### src/rtl/seq_detect_fsm.sv
// Serial pattern detector: KMP-style prefix FSM, overlap/non-overlap, saturating hit counter.
// Latency: Mealy z in the same cycle as the completing bit, Moore z one cycle later; no backpressure (en qualifies each bit).
module seq_detect_fsm #(
  parameter int                   PATTERN_W = 4,
  parameter logic [PATTERN_W-1:0] PATTERN   = 4'b1011,
  parameter bit                   OVERLAP   = 1'b1,
  parameter bit                   MOORE     = 1'b0,
  parameter int                   CNT_W     = 8,
  parameter int                   SW        = $clog2(PATTERN_W)
) (
  input  logic             clk,
  input  logic             rst,
  input  logic             en,
  input  logic             a,
  input  logic             cnt_clr,
  output logic [SW-1:0]    pres_st,
  output logic             z,
  output logic [CNT_W-1:0] match_cnt
);

  // Bit idx of PATTERN, counted from the LSB; shifting avoids wide index expressions.
  function automatic bit pbit(input int idx);
    logic [PATTERN_W-1:0] t;
    t = PATTERN >> idx;
    return t[0];
  endfunction

  // Longest proper pattern prefix that is a suffix of (first s pattern bits, then bit b).
  function automatic int prefix_after(input int s, input int b);
    int best;
    best = 0;
    for (int k = 1; k <= s + 1; k++) begin
      if (k < PATTERN_W) begin
        bit ok;
        ok = 1'b1;
        for (int i = 0; i < k; i++) begin
          int j;
          bit sb;
          j  = s + 1 - k + i;
          sb = (j == s) ? b[0] : pbit(PATTERN_W - 1 - j);
          if (sb != pbit(PATTERN_W - 1 - i)) ok = 1'b0;
        end
        if (ok) best = k;
      end
    end
    return best;
  endfunction

  // Longest proper prefix of the whole pattern that is also its suffix.
  function automatic int restart_state();
    int best;
    best = 0;
    for (int k = 1; k < PATTERN_W; k++) begin
      bit ok;
      ok = 1'b1;
      for (int i = 0; i < k; i++) begin
        if (pbit(PATTERN_W - 1 - i) != pbit(k - 1 - i)) ok = 1'b0;
      end
      if (ok) best = k;
    end
    return best;
  endfunction

  localparam logic [SW-1:0] LAST_ST    = SW'(PATTERN_W - 1);
  localparam logic [SW-1:0] RESTART_ST = OVERLAP ? SW'(restart_state()) : '0;

  logic [SW-1:0] nxt_tbl [PATTERN_W][2];

  for (genvar gs = 0; gs < PATTERN_W; gs++) begin : g_tbl
    for (genvar gb = 0; gb < 2; gb++) begin : g_bit
      localparam int NXT = prefix_after(gs, gb);
      assign nxt_tbl[gs][gb] = SW'(NXT);
    end
  end

  logic             hit;
  logic             z_q;
  logic [SW-1:0]    st_nxt;
  logic [CNT_W-1:0] cnt_nxt;

  // A bit presented together with rst never counts as a hit.
  assign hit = en & ~rst & (pres_st == LAST_ST) & (a == PATTERN[0]);
  assign z   = MOORE ? z_q : hit;

  always_comb begin
    st_nxt  = pres_st;
    cnt_nxt = match_cnt;
    if (en) begin
      st_nxt = hit ? RESTART_ST : nxt_tbl[pres_st][a];
    end
    if (cnt_clr) begin
      cnt_nxt = '0;
    end else if (hit && (match_cnt != {CNT_W{1'b1}})) begin
      cnt_nxt = match_cnt + 1'b1;
    end
  end

  always_ff @(posedge clk) begin
    if (rst) begin
      pres_st   <= '0;
      match_cnt <= '0;
      z_q       <= 1'b0;
    end else begin
      pres_st   <= st_nxt;
      match_cnt <= cnt_nxt;
      z_q       <= hit;
    end
  end

endmodule

### config.mk
export PLATFORM = asap7
export DESIGN_NAME = seq_detect_fsm
export DESIGN_NICKNAME = d
export VERILOG_FILES = /design/src/rtl/seq_detect_fsm.sv
export SDC_FILE = /design/constraint.sdc
export NUM_CORES = 1
export LEC_CHECK = 0
export BUFFER_PORTS_ARGS = -buffer_cell BUFx4_ASAP7_75t_R
export CAP_MARGIN = 15
export CORE_MARGIN = 1
export CORE_UTILIZATION = 45
export CORNER = BC
export DETAILED_ROUTE_END_ITERATION = 6
export PLACE_DENSITY = 0.73
export SYNTH_ARGS = -nofsm -noshare
export SYNTH_HDL_FRONTEND = slang
export SYNTH_SLANG_ARGS = --single-unit
### constraint.sdc
# times in ps, capacitances in fF
create_clock -name clk -period 354 [get_ports clk]
set_clock_uncertainty 5 [all_clocks]
set_input_delay 70.8 -clock clk [delete_from_list [all_inputs] [get_ports clk]]
set_output_delay 70.8 -clock clk [all_outputs]
set_load 5 [all_outputs]
==> impl_metrics.yaml, run 1 <==
grt:
  grt_max_degree: 9
  grt_pass1_vias: 628
  grt_usage: 0.0477
  grt-ovfl-total: 0
  grt_pass1_wl_um: 242
floorplanning:
  die_area_um2: 39.7
  die_height_um: 6.30
  io_pins: 16
  initial_core_util: 0.482
  core.rowCount: 15
  core_um2: 17.3
  die_w_um: 6.30
logic_synthesis:
  netlist_area_um2: 8.33
  synth_nets: 75
  yosys.area.top_type: "DFFHQNx1"
  synth_seq_area_share: 0.350
  synth_most_common_cell: "INVx1"
  synthArstFlopShare: 0
  synth_ff_type: "DFFHQNx1"
  avgSynthCellArea_um2: 0.119
  synthCells: 70
  synth.area.top_cells: "DFFHQNx1 (35%), INVx1 (7.4%), NOR2x1 (6.3%)"
  ys_types: 22
  yosysWarningCount: 1
  yosys-top-cells-count: "INVx1 (14), DFFHQNx1 (10), NOR2x1 (6)"
  synth_top_area_frac: 0.350
  ys_seq_elements: 10
worst_setup_path:
  critPathLaunchType: "input port"
  crit_family: "buffers and inverters"
  crit_buf_inv: 4
  cp_max_fo: 7
  cpMostUsedCell: "BUFx4"
  r2r-end: "match_cnt[1]"
  critical-path-max-stage-delay_ps: 52
  reg2reg_setup_slack_ps: 180
  critPathSlowestCell: "OR5x1"
  cp_cell_sequence: "BUFx4, INVx1, OR5x1, INVx4, BUFx4"
  end_kind: "primary output"
  reg2reg_depth: 4
  r2r_start: "pres_st[0]"
  critPathArrivalTime_ps: 191
  required_ps: 278
  critical_path_class: "input port to primary output"
power:
  p_sw_w: 0.0000187
  p_clk_frac: 0.339
  pwr-share-seq: 0.571
  combinationalPowerShare: 0.090
  power_density_mw_per_mm2: 7220
  power.share.switching: 0.245
  internal_power_w: 0.0000577
  power.leakage_nw: 6.14
  peakVddDrop_mv: 2.26
timing:
  rsz0062_at_grt: "false"
  slew_headroom: 0.846
  hold_viol_final: 0
  holdWs_ps: 34.4
  maxSlewViolCount: 0
  period_minus_slack_ps: 266
  setup_violations: 0
  clock.fmax_mhz: 3750
  fin_setup_tns_ps: 0
  tightestPinTransition_ps: 49.4
  post-route-period-util: 0.752
worst_hold_path:
  min_from: "match_cnt[7]"
  min_path_cells: 1
  hold_class: "register to register"
  min_to: "match_cnt[7]"
detailed_routing:
  wire_per_inst_um: 1.28
  drtPass1Iterations: 1
  drc: 0
  drt_iter0_markers: 0
  num_vias: 692
  ant_nets: 0
  drt_wl_total_um: 147
  post_drt_via_cell_ratio: 6.02
cells_and_area:
  nNetsFinal: 92
  seq_area_um2: 2.92
  drive_above_1_share: 0.318
  multi_input_area_um2: 4.34
  n_antenna_cell: 0
  synthToLayoutAreaGrowth_pct: 27.1
  fin_cells: 115
  fill_cells: 108
clock_network:
  tritoncts: "built"
  clock-sinks: 10
  clkSlewWorstSetupHoldPaths_ps: 14
  post-cts-setup-buffers: 0
  holdBufCountCts: 0
  clock_path_buffers: 2
  cts_resized: 0
  cts_buffers: 3
  cts-root-buf: "BUFx2"
  h-tree-depth: 1
  clkLatencyLatePin_ps: 29
placed_design:
  gp_congestion: 0.469
  numPortBuffers: 15
  dp_hpwl_um: 113
  placed_cells: 112
status:
  status: "completed"
flow_run:
  max-cap-violations: 0
metrics by stage:
stage               instance area, µm²   power, W  utilization  setup WS [ps]
finish                            10.6  0.0000764        0.613           87.6
detailed placement                10.4  0.0000519        0.600           89.0
global route                      10.6  0.0000781        0.613           84.6
CTS                               10.6  0.0000762        0.613           88.8
floorplan                         8.33  0.0000492            -            134
global placement                  10.4  0.0000519        0.600           89.9
cell usage in the layout, fill, tap and decap left out, drive strengths merged:
cell,count
BUF,18
INV,15
DFFHQN,10
NOR2,6
OR4,5
AO21,5
OR5,4
OA211,4
AOI21,3
OR2,2
AND5,2
NAND2,2
OR3,2
AND3,2
AND4,1
AOI211,1
NAND3,1
AND2,1
OAI21,1
per-layer routing:
metal	global-route usage	wire length (µm)
M2	0.0991	56
M3	0.0751	66
M4	0.0278	13
M5	0.0369	10
M6	0	0
M7	0	0
worst max path at each step:
stage,start,depth (start not counted),endpoint
after CTS,a,5,z
after global routing,a,5,z
final,a,5,z
after floorplan,rst,4,z
after detailed placement,a,5,z
after global placement,a,5,z
power by group through the flow:
stage / Combinational, W / Sequential (W) / Clock, W
final: 0.00000685 / 0.0000436 / 0.0000259
after global routing: 0.00000713 / 0.0000436 / 0.0000273
after CTS: 0.00000689 / 0.0000436 / 0.0000257
after detailed placement: 0.00000688 / 0.0000450 / 0
after global placement: 0.00000686 / 0.0000450 / 0
after floorplan: 0.00000430 / 0.0000449 / 0
area by class of cell:
cell class                 instances  share of cell area
multi-input combinational         42               0.410
inverter                          15              0.0661
timing repair buffer              15               0.145
clock buffer                       3              0.0207
tap                               30              0.0826
sequential                        10               0.275
kinds of logic after synthesis:
kind of cell / count (synthesis) / synth area share
simple gates: 28 / 0.335
buf+inv: 18 / 0.128
compound gates: 14 / 0.187
flops: 10 / 0.350
worst register-to-register path, stage by stage (launching register included):
cell and delay, ps:
DFFHQNx1 46, OR5x1 56, INVx4 16, AND5x1 31, AO21x2 13
sequential cells by signal, indices dropped and copies added, names as in the netlist:
| signal | flops |
|---|---|
| match_cnt | 8 |
| pres_st | 2 |
No activity file was read; power rests on OpenSTA's default activity.
==> run 2, diff against run 1 <==
--- a/config.mk
+++ b/config.mk
@@ -5,13 +5,14 @@
 export SDC_FILE = /design/constraint.sdc
 export NUM_CORES = 1
 export LEC_CHECK = 0
+export ABC_AREA = 1
 export BUFFER_PORTS_ARGS = -buffer_cell BUFx4_ASAP7_75t_R
 export CAP_MARGIN = 15
 export CORE_MARGIN = 1
 export CORE_UTILIZATION = 45
 export CORNER = BC
 export DETAILED_ROUTE_END_ITERATION = 6
-export PLACE_DENSITY = 0.73
+export PLACE_DENSITY = 0.75
 export SYNTH_ARGS = -nofsm -noshare
 export SYNTH_HDL_FRONTEND = slang
 export SYNTH_SLANG_ARGS = --single-unit
==> constraint.sdc (replaced) <==
# times in ps, capacitances in fF
create_clock -name clk -period 230 [get_ports clk]
set_clock_uncertainty 5 [all_clocks]
set_input_delay 46 -clock clk [delete_from_list [all_inputs] [get_ports clk]]
set_output_delay 46 -clock clk [all_outputs]
set_load 5 [all_outputs]
==> run 2 against run 1 <==
Final cell count up 11%. Utilization is 1.2 points higher. Setup slack got worse by 51 ps. Synthesized area up 14%. Sequential power rose by 55%. Power rose by 58%.
==> impl_metrics.yaml, run 2 <==
placed_design:
  dp_hpwl_um: 128
  gp_congestion: 0.471
  dpl_cell_area_um2: 12.0
  pre_cts_ws_ps: 40.5
  numPortBuffers: 15
timing:
  fin_setup_tns_ps: 0
  tightestPinTransition_ps: 57.7
  rsz0062_at_grt: "false"
  post-route-period-util: 0.842
  maxSlewViolCount: 0
  slew_headroom: 0.820
  hold_viol_final: 0
  clock.fmax_mhz: 5170
  layout_setup_ws_ps: 36.4
  period_minus_slack_ps: 194
  setup_violations: 0
logic_synthesis:
  avgSynthCellArea_um2: 0.123
  synth_seq_area_share: 0.308
  netlist_area_um2: 9.46
  ys_seq_elements: 10
  synthCells: 77
  synth.area.top_cells: "DFFHQNx1 (31%), AOI21x1 (9.9%), OAI21x1 (9.9%)"
  yosys.area.top_type: "DFFHQNx1"
  synth_top_area_frac: 0.308
  yosys-top-cells-count: "INVx1 (15), DFFHQNx1 (10)"
  synth_nets: 82
  synthArstFlopShare: 0
  yosysWarningCount: 1
  synth_ff_type: "DFFHQNx1"
  synth_most_common_cell: "INVx1"
  ys_types: 17
power:
  power.share.switching: 0.251
  power_density_mw_per_mm2: 9840
  p_clk_frac: 0.329
  combinationalPowerShare: 0.111
  internal_power_w: 0.0000901
  power.leakage_nw: 7.21
  p_sw_w: 0.0000302
  peakVddDrop_mv: 3.66
  pwr-share-seq: 0.560
clock_network:
  post-cts-setup-buffers: 0
  h-tree-depth: 1
  cts_buffers: 3
  clock_path_buffers: 2
  cts-root-buf: "BUFx2"
  clock-sinks: 10
  tritoncts: "built"
  holdBufCountCts: 0
  clkLatencyLatePin_ps: 29
  cts_resized: 0
  clkSlewWorstSetupHoldPaths_ps: 14
floorplanning:
  core.rowCount: 16
  io_pins: 16
  die_height_um: 6.59
  die_area_um2: 43.4
  die_w_um: 6.59
  initial_core_util: 0.483
  core_um2: 19.6
cells_and_area:
  regMostFlops: "match_cnt"
  fin_util: 0.624
  fill_cells: 110
  largest_reg_flops: 8
  n_antenna_cell: 0
  nNetsFinal: 103
  reg_top3: "match_cnt (8), pres_st (2)"
  drive_above_1_share: 0.375
  synthToLayoutAreaGrowth_pct: 29.3
  design_area_um2: 12.2
  layout_common_cells: "INVx1 (15), BUFx4 (15), DFFHQNx1 (10)"
worst_setup_path:
  r2r_start: "match_cnt[0]"
  cp_max_fo: 4
  reg2reg_setup_slack_ps: 61
  reg2reg_depth: 6
  critPathLaunchType: "register"
  r2r-end: "match_cnt[5]"
  required_ps: 179
  end_kind: "primary output"
  critical_path_class: "register to primary output"
  critPathArrivalTime_ps: 143
worst_hold_path:
  min_path_cells: 4
  min_to: "match_cnt[6]"
  hold_class: "input port to register"
  min_from: "cnt_clr"
grt:
  grt_max_degree: 8
  grt_usage: 0.0501
  grt_pass1_vias: 700
  grt_pass1_wl_um: 273
  grt-ovfl-total: 0
flow_run:
  max-cap-violations: 0
detailed_routing:
  drt_iter0_markers: 7
  route.m3.wl_um: 72
  drc: 0
  drt_wl_total_um: 150
  m2Wirelength_um: 59
  num_vias: 646
  dr_wl_m4_um: 9
  ant_nets: 0
  wire_per_inst_um: 1.17
  post_drt_via_cell_ratio: 5.05
  drtPass1Iterations: 2
status:
  status: "completed"
[run 2: cell count changes in the layout (fill, tap and decap cells not counted), moves of 5 or more]
cell | before | now
NAND2x1 | 2 | 8
OAI21x1 | 1 | 8
AOI21x1 | 3 | 8
OR4x1 | 5 | 0
[run 2: worst max path at each step]
stage / from / to / slack (ps) / cells after the start
after floorplan: en / z / 71 / 4
after global placement: en / match_cnt[0] / 44 / 8
after detailed placement: en / match_cnt[0] / 40 / 8
after CTS: pres_st[1] / z / 36 / 4
after global routing: pres_st[1] / z / 31 / 4
final: pres_st[1] / z / 36 / 4
[run 2: routing by layer]
metal,GRT usage,vias up,share of wire
M5,0.0243,0,0.053
M2,0.110,328,0.39
M1,-,277,-
M7,0,-,0
M3,0.0906,26,0.48
M4,0.0218,15,0.060
M6,0,0,0
[run 2: layout make-up]
| type | count | area (µm²) | share of cell area |
|---|---|---|---|
| Clock buffer | 3 | 0.219 | 0.0179 |
| Inverter | 17 | 0.773 | 0.0632 |
| Multi-Input combinational cell | 50 | 5.77 | 0.472 |
| Sequential cell | 10 | 2.92 | 0.238 |
| Tap cell | 32 | 0.933 | 0.0763 |
| Timing Repair Buffer | 16 | 1.62 | 0.132 |
[run 2: logic make-up (layout without fill, tap and decap cells)]
logic type	count (synthesis)	after routing	share of synthesized area
compound gates	19	19	0.231
buf+inv	17	36	0.0817
xor+xnor	4	4	0.0678
simple gates	27	27	0.311
flops	10	10	0.308
[run 2: worst max-delay path: stages, from the launching register on]
cell and delay, ps:
DFFHQNx1 47, NOR3x1 19, NAND2x2 12, INVx2 11
BUFx4 24
[run 2: metrics by stage]
| step | hold WS [ps] | power, W | cells |
|---|---|---|---|
| 2_1_floorplan | 37.6 | 0.0000776 | 77 |
| 3_3_place_gp | 39.1 | 0.0000828 | 125 |
| 3_5_place_dp | 39.2 | 0.0000830 | 125 |
| 4_1_cts | 37.6 | 0.000121 | 128 |
| 5_1_grt | 37.6 | 0.000124 | 128 |
| 6_report | 37.5 | 0.000120 | 128 |
[run 2: power by group through the flow]
stage	logic, W	clock network [W]	registers, W
after floorplan	0.00000811	0	0.0000695
after global placement	0.0000133	0	0.0000695
after detailed placement	0.0000134	0	0.0000695
after CTS	0.0000135	0.0000401	0.0000674
after global routing	0.0000139	0.0000425	0.0000673
final	0.0000134	0.0000396	0.0000674
==> run 3, diff against run 2 <==
--- a/config.mk
+++ b/config.mk
@@ -12,7 +12,7 @@
 export CORE_UTILIZATION = 45
 export CORNER = BC
 export DETAILED_ROUTE_END_ITERATION = 6
-export PLACE_DENSITY = 0.75
+export PLACE_DENSITY = 0.72
 export SYNTH_ARGS = -nofsm -noshare
 export SYNTH_HDL_FRONTEND = slang
 export SYNTH_SLANG_ARGS = --single-unit
==> constraint.sdc (replaced) <==
# times in ps, capacitances in fF
create_clock -name clk -period 180 [get_ports clk]
set_clock_uncertainty 5 [all_clocks]
set_input_delay 36 -clock clk [delete_from_list [all_inputs] [get_ports clk]]
set_output_delay 36 -clock clk [all_outputs]
set_load 5 [all_outputs]
==> run 3 against run 2 <==
Sequential power is 27% higher. Largest cell class unchanged. Utilization is 2.3 points higher. Largest power group unchanged. Register-to-register slack worse by 39 ps. Critical path type unchanged.
==> impl_metrics.yaml, run 3 (synthesized netlist as in run 2, its figures left out) <==
clock_network:
  clkLatencyLatePin_ps: 29
  cts_buffers: 3
  clock_path_buffers: 2
  clock-sinks: 10
  h-tree-depth: 1
  tritoncts: "built"
  clkSlewWorstSetupHoldPaths_ps: 14
  cts-root-buf: "BUFx2"
  holdBufCountCts: 0
timing:
  period_minus_slack_ps: 173
  maxSlewViolCount: 0
  rsz0062_at_grt: "false"
  slew_headroom: 0.818
  fin_setup_tns_ps: 0
  hold_viol_final: 0
  setup_violations: 0
  post-route-period-util: 0.963
  tightestPinTransition_ps: 58.2
  clock.fmax_mhz: 5770
cells_and_area:
  synthToLayoutAreaGrowth_pct: 34.1
  design_area_um2: 12.7
  regMostFlops: "match_cnt"
  largest_reg_flops: 8
  fin_cells: 133
  fill_cells: 128
  layout_common_cells: "INVx1 (15), BUFx4 (14), DFFHQNx1 (10)"
  reg_top3: "match_cnt (8), pres_st (2)"
  nNetsFinal: 108
  n_antenna_cell: 0
  mostFrequentLayoutCell: "INVx1"
  drive_above_1_share: 0.406
worst_hold_path:
  min_to: "pres_st[0]"
  min_from: "en"
  min_path_cells: 2
  hold_class: "input port to register"
worst_setup_path:
  r2r-end: "match_cnt[5]"
  critPathLaunchType: "register"
  critical_path_class: "register to primary output"
  cp_max_fo: 4
  reg2reg_depth: 6
  required_ps: 139
  reg2reg_setup_slack_ps: 22
  critPathArrivalTime_ps: 132
  end_kind: "primary output"
  r2r_start: "match_cnt[1]"
detailed_routing:
  drt_iter0_markers: 0
  post_drt_via_cell_ratio: 5.36
  drc: 0
  drt_wl_total_um: 167
  num_vias: 713
  drtPass1Iterations: 1
  wire_per_inst_um: 1.26
  ant_nets: 0
floorplanning:
  die_w_um: 6.59
  die_area_um2: 43.4
  die_height_um: 6.59
  io_pins: 16
  initial_core_util: 0.483
  core_um2: 19.6
  core.rowCount: 16
placed_design:
  numPortBuffers: 15
  gp_congestion: 0.465
  dpl_cell_area_um2: 12.1
  dp_hpwl_um: 131
  placed_cells: 126
grt:
  grt_pass1_vias: 720
  grt-ovfl-total: 0
  grt_pass1_wl_um: 292
  grt_usage: 0.0547
  grt_max_degree: 8
power:
  peakVddDrop_mv: 3.07
  power.leakage_nw: 7.86
  power_density_mw_per_mm2: 12200
flow_run:
  max-cap-violations: 0
status:
  status: "completed"
-- run 3: timing repair --
item / CTS / global route
cloned: 0 / 0
resized for setup: 0 / 1
pin swaps: 2 / 2
setup endpoints to repair: 1 / 1
setup buffers: 3 / 1
-- run 3: worst max path at each step --
stage | startpoint | to | slack (ps) | depth (start not counted)
finish | pres_st[1] | z | 7 | 4
global route | pres_st[1] | z | 2 | 4
CTS | pres_st[1] | z | 2 | 4
detailed placement | en | z | 10 | 6
global placement | en | z | 12 | 6
floorplan | match_cnt[1] | match_cnt[0] | 21 | 6
-- run 3: final cells by class --
cell class / count / area (µm²) / area share
timing repair buffer: 21 / 2.07 / 0.163
clock buffer: 3 / 0.219 / 0.0172
tap: 32 / 0.933 / 0.0736
multi-input combinational: 50 / 5.77 / 0.455
sequential: 10 / 2.92 / 0.230
inverter: 17 / 0.773 / 0.0609
-- run 3: where the power goes --
part	switching [W]	internal (W)	leakage [nW]
Sequential	0.000000939	0.0000850	1.64
Clock	0.0000278	0.0000225	0.130
Combinational	0.0000101	0.00000883	6.09
-- run 3: routing by layer --
| metal | wire length (µm) | share of wire | track usage |
|---|---|---|---|
| M2 | 60 | 0.36 | 0.110 |
| M3 | 83 | 0.50 | 0.110 |
| M4 | 15 | 0.090 | 0.0248 |
| M5 | 8 | 0.048 | 0.0223 |
| M6 | 0 | 0 | 0 |
| M7 | 0 | 0 | 0 |
-- run 3: critical path, stage by stage, from the launching register on --
cell and delay, ps:
DFFHQNx1 44, NOR3x1 17, NAND2x2 12, INVx2 11, BUFx4f 18
-- run 3: stage by stage --
step / util / worst slack (ps) / hold slack, ps / power, W
4_1_cts: 0.642 / 1.87 / 28.2 / 0.000156
6_report: 0.647 / 6.67 / 28.3 / 0.000155
3_5_place_dp: 0.618 / 10.3 / 39.6 / 0.000106
2_1_floorplan: - / 20.8 / 37.6 / 0.0000991
3_3_place_gp: 0.618 / 11.7 / 39.1 / 0.000106
5_1_grt: 0.647 / 2.44 / 27.8 / 0.000159
